This run uses the IHP SG13G2 PDK with a modified .lib file. The gates' delay, capacitance and power values were changed, so the results differ from those of the original IHP SG13G2. The other PDK files (.lef, .gds, wire RC) are unchanged.

<file path="src/rtl/posit_fmau_pkg.sv">
// Shared types and constants for the posit FMAU issue stage.
package posit_fmau_pkg;

    localparam int POSIT_W = 32;
    localparam int PRE_W   = 2;
    localparam logic [POSIT_W-1:0] POSIT_NAR = 32'h8000_0000;

    // One queued operation: four posit operands plus precision selects.
    typedef struct packed {
        logic [POSIT_W-1:0] a;
        logic [POSIT_W-1:0] b;
        logic [POSIT_W-1:0] c;
        logic [POSIT_W-1:0] d;
        logic [PRE_W-1:0]   ipre;
        logic [PRE_W-1:0]   opre;
    } fmau_bundle_t;

    localparam int BUNDLE_W = $bits(fmau_bundle_t);

    typedef enum logic [1:0] {
        IDLE  = 2'd0,
        ISSUE = 2'd1,
        WAIT  = 2'd2,
        HOLD  = 2'd3
    } issue_state_t;

endpackage

</file>
<file path="src/rtl/posit_fmau_issue_if.sv">
// Operand-source and result-sink handshake bundle for the issue stage.
interface posit_fmau_issue_if;
    import posit_fmau_pkg::*;

    logic               in_valid;
    logic               in_ready;
    logic [POSIT_W-1:0] in_a;
    logic [POSIT_W-1:0] in_b;
    logic [POSIT_W-1:0] in_c;
    logic [POSIT_W-1:0] in_d;
    logic [PRE_W-1:0]   in_ipre;
    logic [PRE_W-1:0]   in_opre;
    logic               res_valid;
    logic               res_ready;
    logic [POSIT_W-1:0] res_data;
    logic               res_err;

    // Master: the operand producer / result consumer.
    modport master (
        output in_valid, in_a, in_b, in_c, in_d, in_ipre, in_opre, res_ready,
        input  in_ready, res_valid, res_data, res_err
    );

    // Slave: the issue stage itself.
    modport slave (
        input  in_valid, in_a, in_b, in_c, in_d, in_ipre, in_opre, res_ready,
        output in_ready, res_valid, res_data, res_err
    );

endinterface

</file>
<file path="src/rtl/posit_fmau_fifo.sv">
// Small synchronous FIFO with extra-MSB pointers; head entry is read combinationally.
module posit_fmau_fifo #(
    parameter int DEPTH = 4,
    parameter int WIDTH = 8
) (
    input  logic             clk,
    input  logic             rst,
    input  logic             push,
    input  logic [WIDTH-1:0] wr_data,
    input  logic             pop,
    output logic [WIDTH-1:0] rd_data,
    output logic             full,
    output logic             empty
);
    localparam int AW = $clog2(DEPTH);
    localparam logic [AW:0] PTR_ONE = (AW+1)'(1);

    logic [AW:0]      wr_ptr;
    logic [AW:0]      rd_ptr;
    logic [WIDTH-1:0] mem [DEPTH];
    logic             wr_en;
    logic             rd_en;

    // Full blocks a push even when a pop happens in the same cycle.
    assign wr_en   = push & ~full;
    assign rd_en   = pop & ~empty;
    assign empty   = (wr_ptr == rd_ptr);
    assign full    = (wr_ptr[AW] != rd_ptr[AW]) && (wr_ptr[AW-1:0] == rd_ptr[AW-1:0]);
    assign rd_data = mem[rd_ptr[AW-1:0]];

    // Pointer advance; wraps naturally through the extra MSB.
    always_ff @(posedge clk or posedge rst) begin
        if (rst) begin
            wr_ptr <= '0;
            rd_ptr <= '0;
        end else begin
            if (wr_en) wr_ptr <= wr_ptr + PTR_ONE;
            if (rd_en) rd_ptr <= rd_ptr + PTR_ONE;
        end
    end

    // Storage write; contents are don't-care until the pointers cover them.
    always_ff @(posedge clk) begin
        if (wr_en) mem[wr_ptr[AW-1:0]] <= wr_data;
    end

endmodule

</file>
<file path="src/rtl/posit_fmau_issue.sv">
// Issue stage in front of the posit FMAU: queues operand bundles, launches one op at a
// time, holds operands until completion and captures the result (or a watchdog NaR).
module posit_fmau_issue
    import posit_fmau_pkg::*;
#(
    parameter int DEPTH   = 4,
    parameter int TIMEOUT = 64
) (
    input  logic               clk,
    input  logic               rst,
    posit_fmau_issue_if.slave  bus,
    output logic               fmau_start,
    output logic [POSIT_W-1:0] fmau_a,
    output logic [POSIT_W-1:0] fmau_b,
    output logic [POSIT_W-1:0] fmau_c,
    output logic [POSIT_W-1:0] fmau_d,
    output logic [PRE_W-1:0]   fmau_in_pre,
    output logic [PRE_W-1:0]   fmau_out_pre,
    input  logic [POSIT_W-1:0] fmau_out,
    input  logic               fmau_soe,
    output logic               busy
);
    localparam int WD_W = $clog2(TIMEOUT);
    localparam logic [WD_W-1:0] WD_LAST = WD_W'(TIMEOUT - 1);
    localparam logic [WD_W-1:0] WD_ONE  = WD_W'(1);

    issue_state_t       state;
    fmau_bundle_t       in_bundle;
    fmau_bundle_t       head;
    fmau_bundle_t       ops;
    logic [BUNDLE_W-1:0] fifo_rd;
    logic               fifo_full;
    logic               fifo_empty;
    logic               fifo_pop;
    logic [WD_W-1:0]    wdog;

    assign in_bundle = '{a: bus.in_a, b: bus.in_b, c: bus.in_c, d: bus.in_d,
                         ipre: bus.in_ipre, opre: bus.in_opre};
    assign head      = fmau_bundle_t'(fifo_rd);
    assign fifo_pop  = (state == IDLE) && !fifo_empty;

    posit_fmau_fifo #(.DEPTH(DEPTH), .WIDTH(BUNDLE_W)) u_fifo (
        .clk     (clk),
        .rst     (rst),
        .push    (bus.in_valid),
        .wr_data (in_bundle),
        .pop     (fifo_pop),
        .rd_data (fifo_rd),
        .full    (fifo_full),
        .empty   (fifo_empty)
    );

    assign bus.in_ready = ~fifo_full;
    assign busy         = (state != IDLE) || !fifo_empty;

    assign fmau_a       = ops.a;
    assign fmau_b       = ops.b;
    assign fmau_c       = ops.c;
    assign fmau_d       = ops.d;
    assign fmau_in_pre  = ops.ipre;
    assign fmau_out_pre = ops.opre;

    // Issue FSM: pop/launch, wait for soe or watchdog, hold result until consumed.
    // soe is only looked at in WAIT so a stray strobe from an unreset FMAU cannot land.
    always_ff @(posedge clk or posedge rst) begin
        if (rst) begin
            state         <= IDLE;
            fmau_start    <= 1'b0;
            ops           <= '0;
            wdog          <= '0;
            bus.res_valid <= 1'b0;
            bus.res_data  <= '0;
            bus.res_err   <= 1'b0;
        end else begin
            case (state)
                IDLE: begin
                    if (!fifo_empty) begin
                        ops        <= head;
                        fmau_start <= 1'b1;
                        state      <= ISSUE;
                    end
                end
                ISSUE: begin
                    fmau_start <= 1'b0;
                    wdog       <= '0;
                    state      <= WAIT;
                end
                WAIT: begin
                    if (fmau_soe) begin
                        bus.res_data  <= fmau_out;
                        bus.res_err   <= 1'b0;
                        bus.res_valid <= 1'b1;
                        state         <= HOLD;
                    end else if (wdog == WD_LAST) begin
                        bus.res_data  <= POSIT_NAR;
                        bus.res_err   <= 1'b1;
                        bus.res_valid <= 1'b1;
                        state         <= HOLD;
                    end else begin
                        wdog <= wdog + WD_ONE;
                    end
                end
                HOLD: begin
                    if (bus.res_ready) begin
                        bus.res_valid <= 1'b0;
                        state         <= IDLE;
                    end
                end
                default: state <= IDLE;
            endcase
        end
    end

endmodule

</file>
<file path="src/flat_wrapper.sv">
// flat-port wrapper written by rule: the top's interface ports become plain ports
module posit_fmau_issue_flat import posit_fmau_pkg::*;
#(
    parameter int DEPTH   = 4,
    parameter int TIMEOUT = 64
)
  (clk, rst, fmau_start, fmau_a, fmau_b, fmau_c, fmau_d, fmau_in_pre, fmau_out_pre, fmau_out, fmau_soe, busy, bus_in_valid, bus_in_a, bus_in_b, bus_in_c, bus_in_d, bus_in_ipre, bus_in_opre, bus_res_ready, bus_in_ready, bus_res_valid, bus_res_data, bus_res_err);
  posit_fmau_issue_if bus_i ();
  input  logic clk;
  input  logic rst;
  output logic fmau_start;
  output logic [POSIT_W-1:0] fmau_a;
  output logic [POSIT_W-1:0] fmau_b;
  output logic [POSIT_W-1:0] fmau_c;
  output logic [POSIT_W-1:0] fmau_d;
  output logic [PRE_W-1:0] fmau_in_pre;
  output logic [PRE_W-1:0] fmau_out_pre;
  input  logic [POSIT_W-1:0] fmau_out;
  input  logic fmau_soe;
  output logic busy;
  input wire logic [$bits(bus_i.in_valid)-1:0] bus_in_valid;
  input wire logic [$bits(bus_i.in_a)-1:0] bus_in_a;
  input wire logic [$bits(bus_i.in_b)-1:0] bus_in_b;
  input wire logic [$bits(bus_i.in_c)-1:0] bus_in_c;
  input wire logic [$bits(bus_i.in_d)-1:0] bus_in_d;
  input wire logic [$bits(bus_i.in_ipre)-1:0] bus_in_ipre;
  input wire logic [$bits(bus_i.in_opre)-1:0] bus_in_opre;
  input wire logic [$bits(bus_i.res_ready)-1:0] bus_res_ready;
  output wire logic [$bits(bus_i.in_ready)-1:0] bus_in_ready;
  output wire logic [$bits(bus_i.res_valid)-1:0] bus_res_valid;
  output wire logic [$bits(bus_i.res_data)-1:0] bus_res_data;
  output wire logic [$bits(bus_i.res_err)-1:0] bus_res_err;
  assign bus_i.in_valid = bus_in_valid;
  assign bus_i.in_a = bus_in_a;
  assign bus_i.in_b = bus_in_b;
  assign bus_i.in_c = bus_in_c;
  assign bus_i.in_d = bus_in_d;
  assign bus_i.in_ipre = bus_in_ipre;
  assign bus_i.in_opre = bus_in_opre;
  assign bus_i.res_ready = bus_res_ready;
  assign bus_in_ready = bus_i.in_ready;
  assign bus_res_valid = bus_i.res_valid;
  assign bus_res_data = bus_i.res_data;
  assign bus_res_err = bus_i.res_err;
  posit_fmau_issue #(.DEPTH(DEPTH), .TIMEOUT(TIMEOUT)) u_core (.clk(clk), .rst(rst), .bus(bus_i), .fmau_start(fmau_start), .fmau_a(fmau_a), .fmau_b(fmau_b), .fmau_c(fmau_c), .fmau_d(fmau_d), .fmau_in_pre(fmau_in_pre), .fmau_out_pre(fmau_out_pre), .fmau_out(fmau_out), .fmau_soe(fmau_soe), .busy(busy));
endmodule
</file>
<file path="config.mk">
export PLATFORM = ihp-sg13g2
export DESIGN_NAME = posit_fmau_issue_flat
export DESIGN_NICKNAME = d
export VERILOG_FILES = /design/src/rtl/posit_fmau_pkg.sv /design/src/rtl/posit_fmau_issue_if.sv /design/src/rtl/posit_fmau_fifo.sv /design/src/rtl/posit_fmau_issue.sv /design/src/flat_wrapper.sv
export SDC_FILE = /design/constraint.sdc
export NUM_CORES = 1
export LEC_CHECK = 0
export ABC_AREA = 0
export BUFFER_PORTS_ARGS = -buffer_cell sg13g2_buf_1
export CORE_ASPECT_RATIO = 0.5
export CORE_MARGIN = 22
export CORE_UTILIZATION = 63
export CTS_BUF_LIST = sg13g2_buf_16
export DETAILED_ROUTE_END_ITERATION = 16
export LIB_FILES = /design/modified/sg13g2_stdcell_typ_1p20V_25C.lib
export PLACE_DENSITY = 0.88
export SYNTH_ARGS = -nofsm -noshare
export SYNTH_HDL_FRONTEND = slang
export SYNTH_SLANG_ARGS = --single-unit
</file>
<file path="constraint.sdc">
create_clock -name clk -period 5 [get_ports clk]
set_input_delay 0.25 -clock clk [delete_from_list [all_inputs] [get_ports clk]]
set_output_delay 0.25 -clock clk [all_outputs]
set_load 0.005 [all_outputs]
</file>
<file path="ihp-sg13g2_excerpts/config.mk">
# Excerpt of ihp-sg13g2/config.mk
# A value set with ?= is a default, which the design's own settings replace.
export DONT_USE_CELLS += \
sg13g2_lgcp_1 \
sg13g2_sighold \
sg13g2_slgcp_1 \
sg13g2_dfrbp_2
export CORE_MARGIN ?= 17.5
export PLACE_DENSITY ?= 0.65
export MIN_ROUTING_LAYER    ?= Metal2
export MAX_ROUTING_LAYER    ?= Metal5
</file>
<file path="ihp-sg13g2_excerpts/tech.lef">
# Excerpt of ihp-sg13g2/lef/sg13g2_tech.lef
LAYER Metal1
  TYPE ROUTING ;
  DIRECTION HORIZONTAL ;
  PITCH 0.42 ;
  WIDTH 0.16 ;
END Metal1
LAYER Metal2
  TYPE ROUTING ;
  DIRECTION VERTICAL ;
  PITCH 0.48 ;
  WIDTH 0.20 ;
END Metal2
LAYER Metal3
  TYPE ROUTING ;
  DIRECTION HORIZONTAL ;
  PITCH 0.42 ;
  WIDTH 0.20 ;
END Metal3
LAYER Metal4
  TYPE ROUTING ;
  DIRECTION VERTICAL ;
  PITCH 0.48 ;
  WIDTH 0.20 ;
END Metal4
LAYER Metal5
  TYPE ROUTING ;
  DIRECTION HORIZONTAL ;
  PITCH 0.42 ;
  WIDTH 0.20 ;
END Metal5
# Excerpt of ihp-sg13g2/lef/sg13g2_stdcell.lef
SITE CoreSite
  CLASS CORE ;
  SIZE 0.48 BY 3.78 ;
END CoreSite
</file>
<file path="ihp-sg13g2_excerpts/setRC.tcl">
# Excerpt of ihp-sg13g2/setRC.tcl
# kohm/um and pF/um, for estimates until the routed wires are extracted.
set_layer_rc -layer Metal2 -resistance 2.53519E-03 -capacitance 1.69121E-04
set_layer_rc -layer Metal3 -resistance 1.54329E-03 -capacitance 1.82832E-04
set_layer_rc -layer Metal4 -resistance 6.31424E-04 -capacitance 1.66454E-04
set_layer_rc -layer Metal5 -resistance 6.84051E-04 -capacitance 8.57431E-05
set_wire_rc -signal -resistance 2.07259E-03 -capacitance 1.73072E-04
set_wire_rc -clock -resistance 2.48603E-03 -capacitance 1.44812E-04
</file>
<file path="ihp-sg13g2_excerpts/modified/cells.lib">
/* modified .lib (not the original values) */
/* An excerpt, not the whole library; the values are the modified ones that the flow read. It holds,
   for a selection of cell families, the type with the most total area after synthesis of the first
   run. Some cells of the worst setup path after synthesis of the first run are included. Delay
   tables are given for some arcs of that path, cut to the rows and columns near its slews and
   loads. Where several tables fit an arc's edges, the slowest sets its delay; tables that set no
   delay on this path are left out. Further tables are examples, with their first few index points
   only. Everything else is left out. */
/* /design/modified/sg13g2_stdcell_typ_1p20V_25C.lib (modified) */
library (sg13g2_stdcell_typ_1p20V_25C) {
  delay_model : table_lookup;
  capacitive_load_unit (1,pf);
  leakage_power_unit : "1pW";
  time_unit : "1ns";
  voltage_unit : "1V";
  nom_voltage : 1.2;
  power_lut_template (POWER_7x7ds1) {
    variable_1 : input_transition_time;
    variable_2 : total_output_net_capacitance;
  }
  lu_table_template (TIMING_DELAY_7x7ds1) {
    variable_1 : input_net_transition;
    variable_2 : total_output_net_capacitance;
  }
  power_lut_template (passive_POWER_7x1ds1) {
    variable_1 : input_transition_time;
  }
  cell (sg13g2_a21o_1) {
    area : 12.7008;
    cell_leakage_power : 74.3991;
    pin (X) {
      direction : "output";
      function : "((A1*A2)+B1)";
      timing () {
        related_pin : "A1";
        timing_sense : positive_unate;
        timing_type : combinational;
        cell_rise (TIMING_DELAY_7x7ds1) {
          index_1 ("0.0186, 0.0966");
          index_2 ("0.001, 0.0234, 0.039");
          values ( \
            "0.116307, 0.218102, 0.281481", \
            "0.167966, 0.269941, 0.333289" \
          );
        }
      }
    }
    pin (A1) {
      direction : "input";
      capacitance : 0.00222842;
    }
    pin (A2) {
      direction : "input";
      capacitance : 0.00230202;
    }
    pin (B1) {
      direction : "input";
      capacitance : 0.00215794;
    }
  }
  cell (sg13g2_and2_1) {
    area : 9.072;
    cell_leakage_power : 68.805;
    pin (X) {
      direction : "output";
      function : "(A*B)";
      timing () {
        related_pin : "A";
        timing_sense : positive_unate;
        timing_type : combinational;
        cell_rise (TIMING_DELAY_7x7ds1) {
          index_1 ("0.0186, 0.0966, 0.174");
          index_2 ("0.001, 0.0234, 0.039");
          values ( \
            "0.0616567, 0.125626, 0.16627", \
            "0.0915931, 0.156468, 0.197041", \
            "0.111238, 0.176881, 0.217665" \
          );
        }
      }
    }
    pin (A) {
      direction : "input";
      capacitance : 0.00175437;
    }
    pin (B) {
      direction : "input";
      capacitance : 0.00174992;
    }
  }
  cell (sg13g2_buf_4) {
    area : 14.5152;
    pin (X) {
      direction : "output";
      function : "A";
      timing () {
        related_pin : "A";
        timing_sense : positive_unate;
        timing_type : combinational;
        cell_rise (TIMING_DELAY_7x7ds1) {
          index_1 ("0.0186, 0.0966");
          index_2 ("0.001, 0.0936");
          values ( \
            "0.0956646, 0.197737", \
            "0.151959, 0.255628" \
          );
        }
      }
    }
    pin (A) {
      direction : "input";
      capacitance : 0.00340598;
    }
  }
  cell (sg13g2_buf_8) {
    area : 23.5872;
    cell_leakage_power : 429.468;
    pin (X) {
      direction : "output";
      function : "A";
      timing () {
        related_pin : "A";
        timing_sense : positive_unate;
        timing_type : combinational;
        cell_rise (TIMING_DELAY_7x7ds1) {
          index_1 ("0.0186, 0.0966");
          index_2 ("0.001, 0.1872");
          values ( \
            "0.075425, 0.17376", \
            "0.126466, 0.226388" \
          );
        }
      }
      internal_power () {
        related_pin : "A";
        rise_power (POWER_7x7ds1) {
          index_1 ("0.0186, 0.0966, 0.174");
          index_2 ("0.001, 0.1872");
          values ( \
            "0.0280486, 0.0312564", \
            "0.027496, 0.0297158", \
            "0.0278413, 0.0292512" \
          );
        }
      }
    }
    pin (A) {
      direction : "input";
      capacitance : 0.00788052;
    }
  }
  cell (sg13g2_dfrbpq_1) {
    area : 48.9888;
    cell_leakage_power : 469.675;
    pin (Q) {
      direction : "output";
      function : "IQ";
      timing () {
        related_pin : "CLK";
        timing_sense : non_unate;
        timing_type : rising_edge;
        cell_rise (TIMING_DELAY_7x7ds1) {
          index_1 ("0.0186, 0.0966");
          index_2 ("0.001, 0.0234, 0.039");
          values ( \
            "0.164128, 0.232634, 0.278116", \
            "0.203577, 0.272687, 0.318291" \
          );
        }
      }
    }
    pin (CLK) {
      direction : "input";
      capacitance : 0.00210496;
      internal_power () {
        rise_power (passive_POWER_7x1ds1) {
          index_1 ("0.0186, 0.0966, 0.174");
          values ( \
            "0.00684902, 0.00660951, 0.00662588" \
          );
        }
      }
    }
    pin (D) {
      direction : "input";
      capacitance : 0.00107891;
    }
    pin (RESET_B) {
      direction : "input";
      capacitance : 0.00386586;
    }
    ff (IQ,IQN) {
      clear : "RESET_B'";
      clocked_on : "CLK";
      next_state : "D";
    }
  }
  cell (sg13g2_inv_1) {
    area : 5.4432;
    cell_leakage_power : 37.8019;
    pin (Y) {
      direction : "output";
      function : "!(A)";
      timing () {
        related_pin : "A";
        timing_sense : negative_unate;
        timing_type : combinational;
        cell_rise (TIMING_DELAY_7x7ds1) {
          index_1 ("0.0186, 0.0966, 0.174");
          index_2 ("0.001, 0.0234, 0.039");
          values ( \
            "0.0263228, 0.108668, 0.164015", \
            "0.0509868, 0.163045, 0.220598", \
            "0.0633079, 0.206118, 0.270383" \
          );
        }
      }
    }
    pin (A) {
      direction : "input";
      capacitance : 0.00220794;
    }
  }
  cell (sg13g2_mux2_1) {
    area : 18.144;
    cell_leakage_power : 155.194;
    pin (X) {
      direction : "output";
      function : "(!S*A0)+(S*A1)";
      timing () {
        related_pin : "A1";
        timing_sense : positive_unate;
        timing_type : combinational;
        cell_fall (TIMING_DELAY_7x7ds1) {
          index_1 ("0.0186, 0.0966");
          index_2 ("0.001, 0.0234");
          values ( \
            "0.105723, 0.187227", \
            "0.140256, 0.222836" \
          );
        }
      }
      internal_power () {
        related_pin : "S";
        rise_power (POWER_7x7ds1) {
          index_1 ("0.0186, 0.0966, 0.174");
          index_2 ("0.001, 0.0234");
          values ( \
            "0.00553683, 0.005769", \
            "0.00548111, 0.00570151", \
            "0.00546208, 0.00563929" \
          );
        }
      }
    }
    pin (A0) {
      direction : "input";
      capacitance : 0.00291958;
    }
    pin (A1) {
      direction : "input";
      capacitance : 0.00302884;
    }
    pin (S) {
      direction : "input";
      capacitance : 0.00530283;
    }
  }
  cell (sg13g2_mux4_1) {
    area : 38.1024;
    pin (X) {
      direction : "output";
      function : "(A0*(!S0*!S1))+(A1*(S0*!S1))+(A2*(!S0*S1))+(A3*(S0*S1))";
      timing () {
        related_pin : "S0";
        timing_sense : negative_unate;
        timing_type : combinational;
        when : "(A2 * !A3 * S1)";
        cell_fall (TIMING_DELAY_7x7ds1) {
          index_1 ("0.3294, 0.6408");
          index_2 ("0.001, 0.0234");
          values ( \
            "0.323564, 0.411335", \
            "0.384082, 0.472145" \
          );
        }
      }
    }
    pin (A0) {
      direction : "input";
      capacitance : 0.00292152;
    }
    pin (A1) {
      direction : "input";
      capacitance : 0.00289773;
    }
    pin (A2) {
      direction : "input";
      capacitance : 0.0029201;
    }
    pin (A3) {
      direction : "input";
      capacitance : 0.00298495;
    }
    pin (S0) {
      direction : "input";
      capacitance : 0.00866122;
    }
    pin (S1) {
      direction : "input";
      capacitance : 0.00526895;
    }
  }
  cell (sg13g2_nand3_1) {
    area : 9.072;
    cell_leakage_power : 70.6197;
    pin (Y) {
      direction : "output";
      function : "!(A*B*C)";
      timing () {
        related_pin : "A";
        timing_sense : negative_unate;
        timing_type : combinational;
        cell_rise (TIMING_DELAY_7x7ds1) {
          index_1 ("0.0186, 0.0966, 0.174");
          index_2 ("0.001, 0.0234");
          values ( \
            "0.0333042, 0.116203", \
            "0.0640825, 0.172078", \
            "0.0793553, 0.21648" \
          );
        }
      }
    }
    pin (A) {
      direction : "input";
      capacitance : 0.00224622;
    }
    pin (B) {
      direction : "input";
      capacitance : 0.0023474;
    }
    pin (C) {
      direction : "input";
      capacitance : 0.00232375;
    }
  }
  cell (sg13g2_nor4_2) {
    area : 21.7728;
    cell_leakage_power : 103.758;
    pin (Y) {
      direction : "output";
      function : "!(A+B+C+D)";
      timing () {
        related_pin : "A";
        timing_sense : negative_unate;
        timing_type : combinational;
        cell_rise (TIMING_DELAY_7x7ds1) {
          index_1 ("0.0186, 0.0966");
          index_2 ("0.001, 0.0468, 0.078");
          values ( \
            "0.136781, 0.47492, 0.701708", \
            "0.168092, 0.506908, 0.734509" \
          );
        }
      }
    }
    pin (A) {
      direction : "input";
      capacitance : 0.00593165;
    }
    pin (B) {
      direction : "input";
      capacitance : 0.00588867;
    }
    pin (C) {
      direction : "input";
      capacitance : 0.00584222;
    }
    pin (D) {
      direction : "input";
      capacitance : 0.00569999;
    }
  }
  cell (sg13g2_o21ai_1) {
    area : 9.072;
    cell_leakage_power : 82.316;
    pin (Y) {
      direction : "output";
      function : "!((A1+A2)*B1)";
      timing () {
        related_pin : "A1";
        timing_sense : negative_unate;
        timing_type : combinational;
        cell_rise (TIMING_DELAY_7x7ds1) {
          index_1 ("0.0186, 0.0966, 0.174");
          index_2 ("0.001, 0.0234");
          values ( \
            "0.0701836, 0.234808", \
            "0.100116, 0.268834", \
            "0.119578, 0.297953" \
          );
        }
      }
    }
    pin (A1) {
      direction : "input";
      capacitance : 0.00340527;
    }
    pin (A2) {
      direction : "input";
      capacitance : 0.00337401;
    }
    pin (B1) {
      direction : "input";
      capacitance : 0.00324173;
    }
  }
  cell (sg13g2_or2_1) {
    area : 9.072;
    cell_leakage_power : 51.7028;
    pin (X) {
      direction : "output";
      function : "(A+B)";
      timing () {
        related_pin : "A";
        timing_sense : positive_unate;
        timing_type : combinational;
        cell_rise (TIMING_DELAY_7x7ds1) {
          index_1 ("0.0186, 0.0966");
          index_2 ("0.001, 0.0234, 0.039");
          values ( \
            "0.0907504, 0.196969, 0.266896", \
            "0.150584, 0.257645, 0.327658" \
          );
        }
      }
    }
    pin (A) {
      direction : "input";
      capacitance : 0.00207375;
    }
    pin (B) {
      direction : "input";
      capacitance : 0.00192958;
    }
  }
  cell (sg13g2_tiehi) {
    area : 7.2576;
    cell_leakage_power : 33.6783;
    pin (L_HI) {
      direction : "output";
      function : "1";
    }
  }
  cell (sg13g2_xnor2_1) {
    area : 14.5152;
    cell_leakage_power : 146.075;
    pin (Y) {
      direction : "output";
      function : "!(A^B)";
      timing () {
        related_pin : "A";
        timing_sense : non_unate;
        timing_type : combinational;
        cell_rise (TIMING_DELAY_7x7ds1) {
          index_1 ("0.0186, 0.0966");
          index_2 ("0.001, 0.0234, 0.039");
          values ( \
            "0.0777864, 0.266573, 0.395176", \
            "0.117171, 0.312574, 0.441697" \
          );
        }
      }
    }
    pin (A) {
      direction : "input";
      capacitance : 0.00489096;
    }
    pin (B) {
      direction : "input";
      capacitance : 0.00442683;
    }
  }
}
</file>
The following results are with the modified .lib, not the original.
## Word-level counts from Yosys, hierarchy flattened

Memories as Yosys holds them, arrays and structs flattened. A register that Yosys moved wholly into a read port is not among the register bits.
Index checks and enable logic that the tools add are counted.

| storage, ports and cells | value |
|---|---|
| register bits | 49 |
| memory bits (writable) | 528 |
| input bits | 169 |
| logic and storage cells | 63 |
| memories kept | 1 |

Memories:

| name | words | width | rd ports | clocked after Yosys merged registers in | write ports | line | text |
|---|---|---|---|---|---|---|---|
| u_core.u_fifo.mem | 4 | 132 | 1 | 1 | 1 | posit_fmau_fifo.sv:20 | `logic [WIDTH-1:0] mem [DEPTH];` |

| operators by class | value |
|---|---|
| add/subtract/negate cells | 3 |
| equality and inequality tests | 12 |
| mux-type cells | 19 |
| bitwise operators | 4 |
| reduce and logical (&&, ||, !) cells | 16 |

Operator list:

| operator | number |
|---|---|
| $mux W32 | 2 |
| $mux W6 | 2 |
| $pmux W6 S2 | 1 |
| $reduce_bool A2 Y1 | 5 |
| $reduce_and A3 Y1 | 3 |
| $mux W2 | 4 |
| $ne A2 B2 Y1 const B | 4 |
| $pmux W2 S4 | 1 |
| $mux W1 | 7 |
| $add A3 B1 Y3 const B | 2 |
| $add A6 B1 Y6 const B | 1 |
| $eq A6 B6 Y1 const B | 1 |
| $reduce_and A2 Y1 | 3 |
| $eq A2 B2 Y1 const B | 2 |
| $pmux W1 S2 | 2 |
| $eq A3 B3 Y1 | 1 |
| $ne A3 B2 Y1 const B | 1 |
| $and A1 B1 Y1 | 2 |
| $eq A2 B1 Y1 const B | 1 |
| $eq A2 B2 Y1 | 1 |
| $logic_and A1 B1 Y1 | 2 |
| $logic_not A2 Y1 | 1 |
| $not A1 Y1 | 2 |
| $logic_not A1 Y1 | 1 |
| 2 further kinds | 2 |

## Depth between registers and ports, before layout

Gate-level depths: netlist of the first run.

| logic depth | value |
|---|---|
| depth after elaboration | 6 |
| gate-level depth with buffers | 9 |
| gate-level depth less buffers | 4 |

## Modules after synthesis

From an unflattened synthesis of the first run, not the netlist that was laid out.

| unflattened totals | value |
|---|---|
| cells, all modules | 1948 |
| area total of the unflattened synthesis | 57222.5 µm² |

By module, submodules not included:

| module | instances | cells each | area each (µm²) |
|---|---|---|---|
| posit_fmau_fifo | 1 | 1454 | 43850.4 |
| posit_fmau_issue | 1 | 494 | 13372.1 |

## Worst setup path after synthesis of the first run

No wires, ideal clock.

| timing path | value |
|---|---|
| path type | reg2reg |
| start | register u_core.u_fifo.rd_ptr[0] |
| end | register u_core.ops (netlist bit u_core.fmau_a[10]) |
| library setup time | 0.129 ns |
| data arrival time | 1.408 ns |
| data required time | 4.871 ns |
| path slack | 3.464 ns |
| stages on the path, launching flop included | 6 |
| path buffers | 3 |
| period minus slack after synthesis | 1.536 ns |
| cells stage by stage | dfrbpq_1 -> buf_8 -> buf_4 -> buf_1 -> mux4_1 -> mux2_1 |

| between the ends | value |
|---|---|
| word-level cells in the longest chain between the ends | 3 |

RTL lines:

| item | line | text |
|---|---|---|
| start: declaration | posit_fmau_fifo.sv:19 | `logic [AW:0] rd_ptr;` |
| start signal: assignment | posit_fmau_fifo.sv:38 | `if (rd_en) rd_ptr <= rd_ptr + PTR_ONE;` |
| $eq A3 B3 Y1 | posit_fmau_fifo.sv:27 | `assign empty = (wr_ptr == rd_ptr);` |
| $not A1 Y1 (no source line) | -- |  |
| $reduce_and A2 Y1 (no source line) | -- |  |
| end signal: assignment | posit_fmau_issue.sv:69 | `ops <= '0;` |
| end signal: assignment | posit_fmau_issue.sv:78 | `ops <= head;` |
| end: declaration | posit_fmau_issue.sv:30 | `fmau_bundle_t ops;` |

Several ways; a longest one is shown, not always the timed one.
A chain may end at the register's enable or synchronous reset.

## Worst setup path after layout of the first run

| timing path | value |
|---|---|
| start | register u_core.u_fifo.rd_ptr[0] |
| end | register u_core.ops (netlist bit u_core.fmau_a[22]) |

Same word-level chain as after synthesis.

## Cells and area after synthesis of the first run, for the excerpt's cell types

Cells by type:

| library cell | number | total area (µm²) |
|---|---|---|
| dfrbpq_1 | 709 | 34733.1 |
| mux2_1 | 661 | 11993.2 |
| mux4_1 | 92 | 3505.4 |
| buf_8 | 68 | 1603.9 |
| nand3_1 | 125 | 1134.0 |
| a21o_1 | 32 | 406.4 |
| o21ai_1 | 44 | 399.2 |
| and2_1 | 33 | 299.4 |
| buf_4 | 14 | 203.2 |
| xnor2_1 | 6 | 87.1 |
| nor4_2 | 3 | 65.3 |
| inv_1 | 11 | 59.9 |
| or2_1 | 2 | 18.1 |
| tiehi | 1 | 7.3 |
| types not in the excerpt (16) | 295 | 2460.3 |
| total | 2096 | 56975.8 |

## Cell delays on the worst setup path before layout of the first run

No wires, ideal clock.

| launch | value |
|---|---|
| path type | reg2reg |
| launch clock arrival | 0.0000 ns |

Arc by arc:

| library cell | pins | edges | input slew (ns) | output load (pF) | cell delay (ns) |
|---|---|---|---|---|---|
| dfrbpq_1 | CLK -> Q | rise -> rise | 0.0000 | 0.0080 | 0.1761 |
| buf_8 | A -> X | rise -> rise | 0.0463 | 0.0181 | 0.1026 |
| buf_4 | A -> X | rise -> rise | 0.0322 | 0.0341 | 0.1420 |
| buf_1 | A -> X | rise -> rise | 0.0688 | 0.1032 | 0.4854 |
| mux4_1 | S0 -> X | rise -> fall | 0.5749 | 0.0030 | 0.3791 |
| mux2_1 | A1 -> X | fall -> fall | 0.0558 | 0.0011 | 0.1225 |

| at the end point | value |
|---|---|
| data arrival time | 1.4077 ns |
| data required time | 4.8713 ns |
| path slack | 3.4636 ns |

The following results are with the modified .lib, not the original.
==> reports/results.txt, run 1 <==
Max-cap violations: 0
Top-count cell post-synth: dfrbpq_1
Filler instances: 3267
Remaining antenna violation count after routing: 0
RSZ-0062 raised after global routing: no
Starting Density: 63.4%
Max Root-Sink Buffers: 3
CP Class: flop to flop
Hold Path Depth: 3
Largest net degree at the start of global routing: 17
Worst Setup EP: u_core.fmau_a[22]
Gp weighted congestion: 0.500
Crit path cell chain: buf_1 > buf_1 > buf_1 > buf_1 > buf_1 > mux4_1 > mux2_1
Clk pin slew, worst setup/hold paths: 40 ps
Crit path depth: 7
Cells after Synth: 2096
Global-route wire length before repair: 158 mm
Worst-skew pair later-pin latency: 460 ps
Metal3 capacity usage during global routing: 15.6%
Post-CTS setup buffers: 0
Post-synthesis register bit count: 709
Placeable core area: 0.0899 sq mm
WL final: 107 mm
CTS resizes: 0
Synth area leader: dfrbpq_1
Sequential area share after synthesis: 61.0%
Total GRT Usage: 11.1%
H-Tree Depth: 4
Chip Height: 257 um
Grt Metal2 use: 30.1%
Commonest cells in the netlist: dfrbpq_1 (709), mux2_1 (661), buf_1 (186)
Failing checks: max-fanout violations
Crit path time final: 3370 ps
Number of remaining DRC errors: 0
CP max stage delay: 620 ps
Final setup margin: 1630 ps
Status: complete, but fails checks
P&R area growth vs syn: 17.8%
Register-to-register setup slack: 1630 ps
Setup Skew: 13.0 ps
1st-iter DRT viols: 1054
Power Total: 0.0168 W
Drt first pass iters: 5
CTS buffer count: 106
CTS tree: done
CP top delay family: buffers and inverters
Slew @ Worst Pin: 853 ps
Metal4 Usage GRT: 0.289%
# Taps: 0
Port Buf Inserts: 337
GRT Residual Overflow: 0
Post-DP HPWL: 77.0 mm
Die Width: 469 um
Reg2reg path depth: 7
Finished Layout Cells: 3044
Sinks on Clock Net: 709
Root Buffer Master: buf_16
Vias/cell: 6.28
Worst R2R End: u_core.fmau_a[22]
Rel. slew slack: 66.0%
CP arrival: 3690 ps
Required @ worst endpoint: 5320 ps
Setup TNS: 0 ps
Crit path from: u_core.u_fifo.rd_ptr[0]
Placed cell count: 2909
Most Frequent Cell on Critical Path: buf_1
Count of different cell masters after synthesis: 30
Worst hold path class: input port to flop
Initial antenna violation count: 0
Reg-to-Reg Start: u_core.u_fifo.rd_ptr[0]
Nets: 3207
Critical path's slowest cell: buf_1
Critical Path Sink Type: flop
Max-fanout violation count: 1
Startpoint types: flop
Synthesis Warnings: 1
Pwr per Cell Area: 251 mW/mm^2
Total number of vias: 19.1k
Most Crowded Layer GR: Metal2
Static Leak: 1300 nW
Die Area: 0.120 sq mm
Post-Synthesis Cell Area: 0.0570 sq mm
Share of cells above drive strength 1: 4.20%
Design area: 0.0671 sq mm
DP Area: 0.0616 sq mm
I/O Pins: 338
Synth area leaders: dfrbpq_1 (61%), mux2_1 (21%), mux4_1 (6.2%), buf_8 (2.8%), buf_1 (2.4%)
Peak VDD IR: 6160 uV
Top-area cell type share of the netlist area: 61.0%
Row cnt: 56
Final setup fails: 0
Fmax: 0.297 GHz
Worst path bufs/invs: 5
Syn Area/Cell: 27.2 sq um
Critical Path Fanout Max: 8
Vias in the first global route: 20.4k
# diodes: 0
Main synth FF type: dfrbpq_1
Post-place setup slack: 1650 ps
Pins Over Slew Limit: 0
Tcrit/Tclk final: 67.4%
Routed wire length per instance: 35.2 um
Final hold violations: 0
## metal layers
layer	wire [um]	part of all wire [%]
Metal2	63100	59
Metal3	40500	38
Metal4	3590	3.3
Metal5	12	0.011
## through the flow
stage	utilization (%)	hold slack [ps]
6_report	74.6	72.6
5_1_grt	74.6	1.04
4_1_cts	74.4	2.29
3_5_place_dp	68.6	314
3_3_place_gp	68.6	312
2_1_floorplan	-	310
## registers in the layout, summed over array words and instances, names as in the netlist
register and cells:
u_core.fmau_out_pre 2, u_core.u_fifo.mem 528, u_core.u_fifo.rd_ptr 3, u_core.fmau_b 32, u_core.fmau_d 32, u_core.bus.res_err 1, u_core.wdog 6, u_core.bus.res_valid 1
u_core.fmau_in_pre 2, u_core.fmau_c 32, u_core.u_fifo.wr_ptr 3, u_core.fmau_a 32, u_core.state 2, u_core.fmau_start 1, u_core.bus.res_data 32
## tightest hold or removal path, delay by kind of cell
kind	cells	cell delay [ps]
and+or+nand+nor	1	60
AOI/OAI and AO/OA	1	110
buffers and inverters	1	70
## how the worst min path moves through the flow
stage	slack (ps)	to	from
final	70	u_core.bus.res_data[15]	fmau_out[15]
after global routing	1	u_core.bus.res_data[6]	fmau_out[6]
after CTS	2	u_core.bus.res_data[13]	fmau_out[13]
after detailed placement	310	u_core.bus.res_err	u_core.bus.res_err
after global placement	310	u_core.bus.res_err	u_core.bus.res_err
after floorplan	310	u_core.bus.res_err	u_core.bus.res_err
## cell type report
| class | count | area (sq um) | area share [%] |
|---|---|---|---|
| Multi-Input combinational cell | 1090 | 18900 | 28.1 |
| Tie cell | 528 | 3830 | 5.71 |
| Sequential cell | 709 | 34700 | 51.7 |
| Clock inverter | 1 | 10.9 | 0.0162 |
| Timing Repair Buffer | 592 | 4500 | 6.70 |
| Inverter | 11 | 59.9 | 0.0892 |
| Clock buffer | 113 | 5130 | 7.64 |
## power by group
group | internal, W | total (W) | switching, W
clock network | 0.00248 | 0.00398 | 0.00149
logic | 0.00222 | 0.00458 | 0.00236
registers | 0.00720 | 0.00827 | 0.00107
## cells in the final DEF (no fill, tap or decap)
cell type / instances
and3_2: 1
o21ai_1: 44
or2_1: 2
nand2b_1: 2
xnor2_1: 6
a22oi_1: 1
nor2_1: 8
buf_2: 7
dlygate4sd3_1: 21
nor4_2: 3
nor2b_1: 5
mux4_1: 92
nand4_1: 40
a21oi_1: 7
and3_1: 3
and2_1: 33
nand3b_1: 3
a21o_1: 32
inv_4: 1
buf_16: 113
nor3_1: 3
nand2_1: 10
nand3_1: 125
inv_1: 11
dfrbpq_1: 709
xor2_1: 4
a221oi_1: 2
buf_1: 564
mux2_1: 661
nor3_2: 3
tiehi: 528
## timing repair
action	CTS	global route
endpoints found under the setup margin	0	0
hold buffers	10	11
endpoints found under the hold margin	10	11
## cell families after synthesis
family	synth area share, %
compound gates	1.60
buf+inv	5.92
flops	61.0
simple gates	4.06
xor+xnor	0.255
mux	27.2
other cells	0.0127
No activity file was read; power rests on OpenSTA's default activity.
==> run 2: changes to the inputs <==
Settings changed: CORE_UTILIZATION 63 to 53, PLACE_DENSITY 0.88 to 0.79.
Clock period 5 ns to 3 ns, I/O delays scaled along.
The following results are with the modified .lib, not the original.
==> run 2 against run 1 <==
Effect of this change:
- the run still ends with max-fanout violations unresolved
- flip-flop and latch count is the same
- final area grew 4.1%
- non-clock buffer count grew 172
- largest cell class unchanged
==> reports/results.txt, run 2 (synthesized netlist as in run 1, its figures left out) <==
Status: complete, but fails checks (unchanged)
Rel. slew slack: 75.1% (was 66.0%)
P_int: 0.0200 W (was 0.0119 W)
Setup Skew: 7.73 ps (was 13.0 ps)
Remaining antenna violation count after routing: 0 (unchanged)
Die Width: 508 um (was 469 um)
Most common cell after layout, fill and taps aside: dfrbpq_1 (unchanged)
Routed wl Metal4: 2.44 mm (was 3.59 mm)
Worst hold start: fmau_soe (was fmau_out[15])
1st-iter DRT viols: 931 (was 1054)
Sequential power share: 49.0% (was 49.1%)
CP Class: flop to flop (unchanged)
Global-route wire length before repair: 161 mm (was 158 mm)
Worst hold margin: 146 ps (was 72.6 ps)
Largest net degree at the start of global routing: 17 (unchanged)
Post-DP HPWL: 77.3 mm (was 77.0 mm)
Die Area: 0.140 sq mm (was 0.120 sq mm)
CP top delay family: buffers and inverters (unchanged)
Combinational power share: 27.3% (was 27.2%)
WHS Endpoint: u_core.bus.res_err (was u_core.bus.res_data[15])
Commonest cells after routing, fill and taps aside: dfrbpq_1 (709), mux2_1 (661), buf_1 (560) (was dfrbpq_1 (709), mux2_1 (661), buf_1 (564))
Total GRT Usage: 9.64% (was 11.1%)
Worst R2R End: u_core.fmau_b[17] (was u_core.fmau_a[22])
Placeable core area: 0.107 sq mm (was 0.0899 sq mm)
FF+latch area: 0.0347 sq mm (unchanged)
Vias/cell: 5.99 (was 6.28)
GRT Residual Overflow: 0 (unchanged)
Reg2reg path depth: 6 (was 7)
WL final: 107 mm (about the same)
# diodes: 0 (unchanged)
CTS buffer count: 106 (unchanged)
Nets: 3379 (was 3207)
CTS tree: done (unchanged)
Share of cells above drive strength 1: 4.98% (was 4.20%)
CP max stage delay: 420 ps (was 620 ps)
Sw Ratio: 28.8% (was 29.2%)
Static Leak: 1830 nW (was 1300 nW)
Filler instances: 4492 (was 3267)
Vias in the first global route: 21.1k (was 20.4k)
Root Buffer Master: buf_16 (unchanged)
Chip Height: 276 um (was 257 um)
Routed wire length per instance: 33.2 um (was 35.2 um)
Placed cell count: 2936 (was 2909)
Multi-input logic area: 0.0189 sq mm (unchanged)
Required @ worst endpoint: 3340 ps (was 5320 ps)
Clk pin slew, worst setup/hold paths: 30 ps (was 40 ps)
Fin util: 65.4% (was 74.6%)
Max-fanout violation count: 1 (unchanged)
Register-to-register setup slack: 660 ps (was 1630 ps)
Row cnt: 61 (was 56)
Reg-to-Reg Start: u_core.u_fifo.rd_ptr[1] (was u_core.u_fifo.rd_ptr[0])
Number of remaining DRC errors: 0 (unchanged)
Pwr per Cell Area: 402 mW/mm^2 (was 251 mW/mm^2)
Worst hold path class: input port to flop (unchanged)
Tcrit/Tclk final: 78.0% (was 67.4%)
Most Frequent Cell on Critical Path: buf_1 (unchanged)
Critical Path Sink Type: flop (unchanged)
Initial antenna violation count: 0 (unchanged)
Finished Layout Cells: 3216 (was 3044)
Power Total: 0.0281 W (was 0.0168 W)
Critical path's slowest cell: buf_1 (unchanged)
Worst-skew pair later-pin latency: 460 ps (about the same)
Startpoint types: flop (unchanged)
CTS resizes: 0 (unchanged)
Total number of vias: 19.3k (was 19.1k)
Sinks on Clock Net: 709 (unchanged)
Fmax: 0.427 GHz (was 0.297 GHz)
Peak VDD IR: 8410 uV (was 6160 uV)
Slew @ Worst Pin: 625 ps (was 853 ps)
Setup TNS: 0 ps (unchanged)
Gp weighted congestion: 0.485 (was 0.500)
DR WL Metal3: 41.9 mm (was 40.5 mm)
Final setup fails: 0 (unchanged)
Max FFs per register: 528 (unchanged)
Max Root-Sink Buffers: 3 (unchanged)
I/O Pins: 338 (unchanged)
Drt first pass iters: 5 (unchanged)
Failing checks: max-fanout violations (unchanged)
Max-cap violations: 0 (unchanged)
P&R area growth vs syn: 22.6% (was 17.8%)
Pins Over Slew Limit: 0 (unchanged)
Crit path time final: 2340 ps (was 3370 ps)
RSZ-0062 raised after global routing: no (unchanged)
Post-CTS setup buffers: 0 (unchanged)
Port Buf Inserts: 337 (unchanged)
# Taps: 0 (unchanged)
Final hold violations: 0 (unchanged)
Clock Power Share: 23.7% (was 23.6%)
Crit path cell chain: buf_2 > buf_1 > buf_1 > buf_1 > mux4_1 > mux2_1 (was buf_1 > buf_1 > buf_1 > buf_1 > buf_1 > mux4_1 > mux2_1)
H-Tree Depth: 4 (unchanged)
Worst path bufs/invs: 4 (was 5)
Metal2 wire length: 62.3 mm (was 63.1 mm)
Critical Path Fanout Max: 8 (unchanged)
Switching pwr: 0.00808 W (was 0.00492 W)
Starting Density: 53.3% (was 63.4%)
CP arrival: 2680 ps (was 3690 ps)
Hold Path Depth: 3 (unchanged)
==> run 2: cell count changes in the layout (fill, tap and decap cells not counted), sizes merged <==
cell	previous run	this run
buf	684	711
dlygate4sd3	21	166
==> run 2: worst max path at each step <==
stage                                       start                endpoint  slack, ps  cells after the start
after floorplan                               rst  u_core.bus.res_data[0]       1090                      1
after global placement    u_core.u_fifo.rd_ptr[1]       u_core.fmau_b[16]        640                      6
after detailed placement  u_core.u_fifo.rd_ptr[1]       u_core.fmau_b[17]        600                      6
after CTS                 u_core.u_fifo.rd_ptr[1]       u_core.fmau_b[17]        600                      6
after global routing      u_core.u_fifo.rd_ptr[1]       u_core.fmau_b[17]        490                      6
final                     u_core.u_fifo.rd_ptr[1]       u_core.fmau_b[17]        660                      6
==> run 2: power groups by stage <==
stage	logic, W	registers (W)	clock network, W
final	0.00768	0.0138	0.00664
after global routing	0.00846	0.0141	0.00702
after CTS	0.00770	0.0138	0.00668
after detailed placement	0.00750	0.0138	0
after global placement	0.00731	0.0137	0
after floorplan	0.00571	0.0131	0
==> run 2: cell type report <==
class / instances / area share [%]
clock inverter: 1 / 0.0156
inverter: 11 / 0.0883
clock buffer: 113 / 7.34
timing repair buffer: 764 / 10.4
tie: 528 / 5.48
multi-input combinational: 1090 / 27.0
sequential: 709 / 49.7
==> run 2: timing repair <==
action	CTS	global route
endpoints found under the hold margin	564	0
endpoints found under the setup margin	0	0
hold buffers	166	0
==> run 2: layer usage <==
layer	part of all wire (%)	global-route usage, %
Metal5	0.020	0
Metal3	39	14.0
Metal4	2.3	0.205
Metal2	58	25.6
==> run 2: tightest hold or removal path: stages <==
cell    delay [ps]
buf_1          160
and2_1         150
nor2_1          80
==> run 2: through the flow <==
| stage | area, sq um | setup slack [ps] |
|---|---|---|
| finish | 69900 | 660 |
| global route | 69900 | 488 |
| CTS | 69900 | 601 |
| detailed placement | 62000 | 601 |
| global placement | 62000 | 637 |
| floorplan | 60800 | 1090 |
==> run 3: changes to the inputs <==
Settings changed: CORE_UTILIZATION 53 to 58, PLACE_DENSITY 0.79 to 0.82.
Clock period 3 ns to 2.3 ns, I/O delays scaled along.
The following results are with the modified .lib, not the original.
==> run 3 against run 2 <==
Effect of this change:
- the run still ends with max-fanout violations unresolved
- fmax is 18% higher
- setup slack got worse by 340 ps
- critical endpoint is now u_core.fmau_a[2]
- global-route usage increased by 1.0 points
- via count is 0.20% higher
- clock-buffer cell count did not move
- hold slack worse by 18 ps
- core utilization grew 7.1 points
- clock skew is 5.8 ps higher
- register-to-register slack lost 340 ps
==> reports/results.txt, run 3 (synthesized netlist as in run 1, its figures left out) <==
Status: complete, but fails checks (unchanged)
Failing checks: max-fanout violations (unchanged)
Filler instances: 3601 (was 4492)
Routed wl Metal4: 2.99 mm (was 2.44 mm)
Critical path's slowest cell: buf_2 (was buf_1)
RSZ-0062 raised after global routing: no (unchanged)
Fmax: 0.504 GHz (was 0.427 GHz)
Worst hold path class: input port to flop (unchanged)
Port Buf Inserts: 337 (unchanged)
1st-iter DRT viols: 785 (was 931)
Largest net degree at the start of global routing: 17 (unchanged)
Max-cap violations: 0 (unchanged)
Vias in the first global route: 21.2k (was 21.1k)
Critical Path Fanout Max: 7 (was 8)
Routed wire length per instance: 33.7 um (was 33.2 um)
CTS tree: done (unchanged)
Total GRT Usage: 10.7% (was 9.64%)
Gp weighted congestion: 0.494 (was 0.485)
Initial antenna violation count: 0 (unchanged)
WL final: 109 mm (was 107 mm)
Pwr per Cell Area: 525 mW/mm^2 (was 402 mW/mm^2)
Starting Density: 58.7% (was 53.3%)
Nets: 3389 (was 3379)
Row cnt: 58 (was 61)
Crit path time final: 1980 ps (was 2340 ps)
Hold Path Depth: 3 (unchanged)
FF+latch area: 0.0347 sq mm (unchanged)
Design area: 0.0705 sq mm (was 0.0699 sq mm)
Most common cell after layout, fill and taps aside: dfrbpq_1 (unchanged)
Most Frequent Cell on Critical Path: buf_2 (was buf_1)
Worst hold start: fmau_soe (unchanged)
Static Leak: 1490 nW (was 1830 nW)
Setup TNS: 0 ps (unchanged)
CP arrival: 2320 ps (was 2680 ps)
Startpoint types: flop (unchanged)
Worst R2R End: u_core.fmau_a[2] (was u_core.fmau_b[17])
Rel. slew slack: 76.6% (was 75.1%)
Max Root-Sink Buffers: 3 (unchanged)
Vias/cell: 5.98 (was 5.99)
Sinks on Clock Net: 709 (unchanged)
Peak VDD IR: 10200 uV (was 8410 uV)
Die Width: 487 um (was 508 um)
Clk pin slew, worst setup/hold paths: 30 ps (about the same)
Worst-skew pair later-pin latency: 460 ps (about the same)
Share of cells above drive strength 1: 6.39% (was 4.98%)
Critical Path Sink Type: flop (unchanged)
# Taps: 0 (unchanged)
I/O Pins: 338 (unchanged)
Pins Over Slew Limit: 0 (unchanged)
DR WL Metal3: 43.2 mm (was 41.9 mm)
Post-DP HPWL: 79.4 mm (was 77.3 mm)
Reg-to-Reg Start: u_core.u_fifo.rd_ptr[0] (was u_core.u_fifo.rd_ptr[1])
Placeable core area: 0.0971 sq mm (was 0.107 sq mm)
Final setup fails: 0 (unchanged)
Register-to-register setup slack: 320 ps (was 660 ps)
Chip Height: 266 um (was 276 um)
Number of remaining DRC errors: 0 (unchanged)
Total number of vias: 19.3k (about the same)
Global-route wire length before repair: 162 mm (was 161 mm)
Multi-input logic area: 0.0189 sq mm (unchanged)
Reg2reg path depth: 6 (unchanged)
Crit path cell chain: buf_2 > buf_2 > buf_2 > buf_2 > mux4_1 > mux2_1 (was buf_2 > buf_1 > buf_1 > buf_1 > mux4_1 > mux2_1)
Remaining antenna violation count after routing: 0 (unchanged)
Slew @ Worst Pin: 587 ps (was 625 ps)
CP max stage delay: 360 ps (was 420 ps)
Max-fanout violation count: 1 (unchanged)
# diodes: 0 (unchanged)
Die Area: 0.129 sq mm (was 0.140 sq mm)
Required @ worst endpoint: 2640 ps (was 3340 ps)
P&R area growth vs syn: 23.7% (was 22.6%)
GRT Residual Overflow: 0 (unchanged)
CP Class: flop to flop (unchanged)
CTS buffer count: 106 (unchanged)
Commonest cells after routing, fill and taps aside: dfrbpq_1 (709), mux2_1 (661), tiehi (528) (was dfrbpq_1 (709), mux2_1 (661), buf_1 (560))
DP Area: 0.0626 sq mm (was 0.0620 sq mm)
Metal2 wire length: 62.6 mm (was 62.3 mm)
Final hold violations: 0 (unchanged)
Max FFs per register: 528 (unchanged)
Crit path from: u_core.u_fifo.rd_ptr[0] (was u_core.u_fifo.rd_ptr[1])
H-Tree Depth: 4 (unchanged)
WHS Endpoint: u_core.wdog[2] (was u_core.bus.res_err)
Setup Skew: 13.6 ps (was 7.73 ps)
Tcrit/Tclk final: 86.2% (was 78.0%)
Drt first pass iters: 5 (unchanged)
Root Buffer Master: buf_16 (unchanged)
-- run 3: worst max-delay path by stage --
stage                                      endpoint
after global routing      u_core.u_fifo.mem[1][101]
after floorplan              u_core.bus.res_data[0]
after CTS                  u_core.u_fifo.mem[1][95]
final                              u_core.fmau_a[2]
after detailed placement   u_core.u_fifo.mem[1][95]
after global placement            u_core.fmau_b[12]
-- run 3: report_power, final --
group	internal, W	total (W)	switching, W
Sequential	0.0157	0.0180	0.00230
Clock	0.00540	0.00866	0.00326
Combinational	0.00524	0.0104	0.00514
Total	0.0263	0.0370	0.0107
-- run 3: layer usage --
layer / GRT usage [%] / vias to the layer above / part of all wire [%]
Metal5: 0 / - / 0.0083
Metal1: - / 9861 / -
Metal4: 0.293 / 2 / 2.7
Metal2: 28.3 / 9034 / 58
Metal3: 15.6 / 393 / 40
-- run 3: layout make-up --
| type | instances | area share, % |
|---|---|---|
| clock inverter | 1 | 0.0155 |
| clock buffer | 113 | 7.28 |
| tie | 528 | 5.44 |
| sequential | 709 | 49.3 |
| timing repair buffer | 774 | 11.1 |
| inverter | 11 | 0.0876 |
| multi-input combinational | 1090 | 26.8 |
-- run 3: worst max-delay path, delay by kind of cell (launching register included) --
kind | cells | cell delay [ps]
multiplexers | 2 | 460
buffers and inverters | 4 | 1180
flip-flops | 1 | 220
-- run 3: through the flow --
stage | setup slack, ps | hold WS, ps | instances | utilization (%) | power [W]
after global placement | 330 | 310 | 2943 | 64.4 | 0.0276
after global routing | 167 | 63.2 | 3226 | 72.5 | 0.0389
after floorplan | 428 | 235 | 2623 | - | 0.0246
after detailed placement | 116 | 317 | 2945 | 64.4 | 0.0281
final | 318 | 128 | 3226 | 72.5 | 0.0370
after CTS | 96.2 | 3.51 | 3225 | 72.5 | 0.0370
-- run 3: repair_timing --
| action | CTS | global route |
|---|---|---|
| setup buffers | 0 | 1 |
| setup endpoints to repair | 0 | 16 |
| hold buffers | 166 | 0 |
| resized for setup | 0 | 0 |
| endpoints found under the hold margin | 565 | 0 |
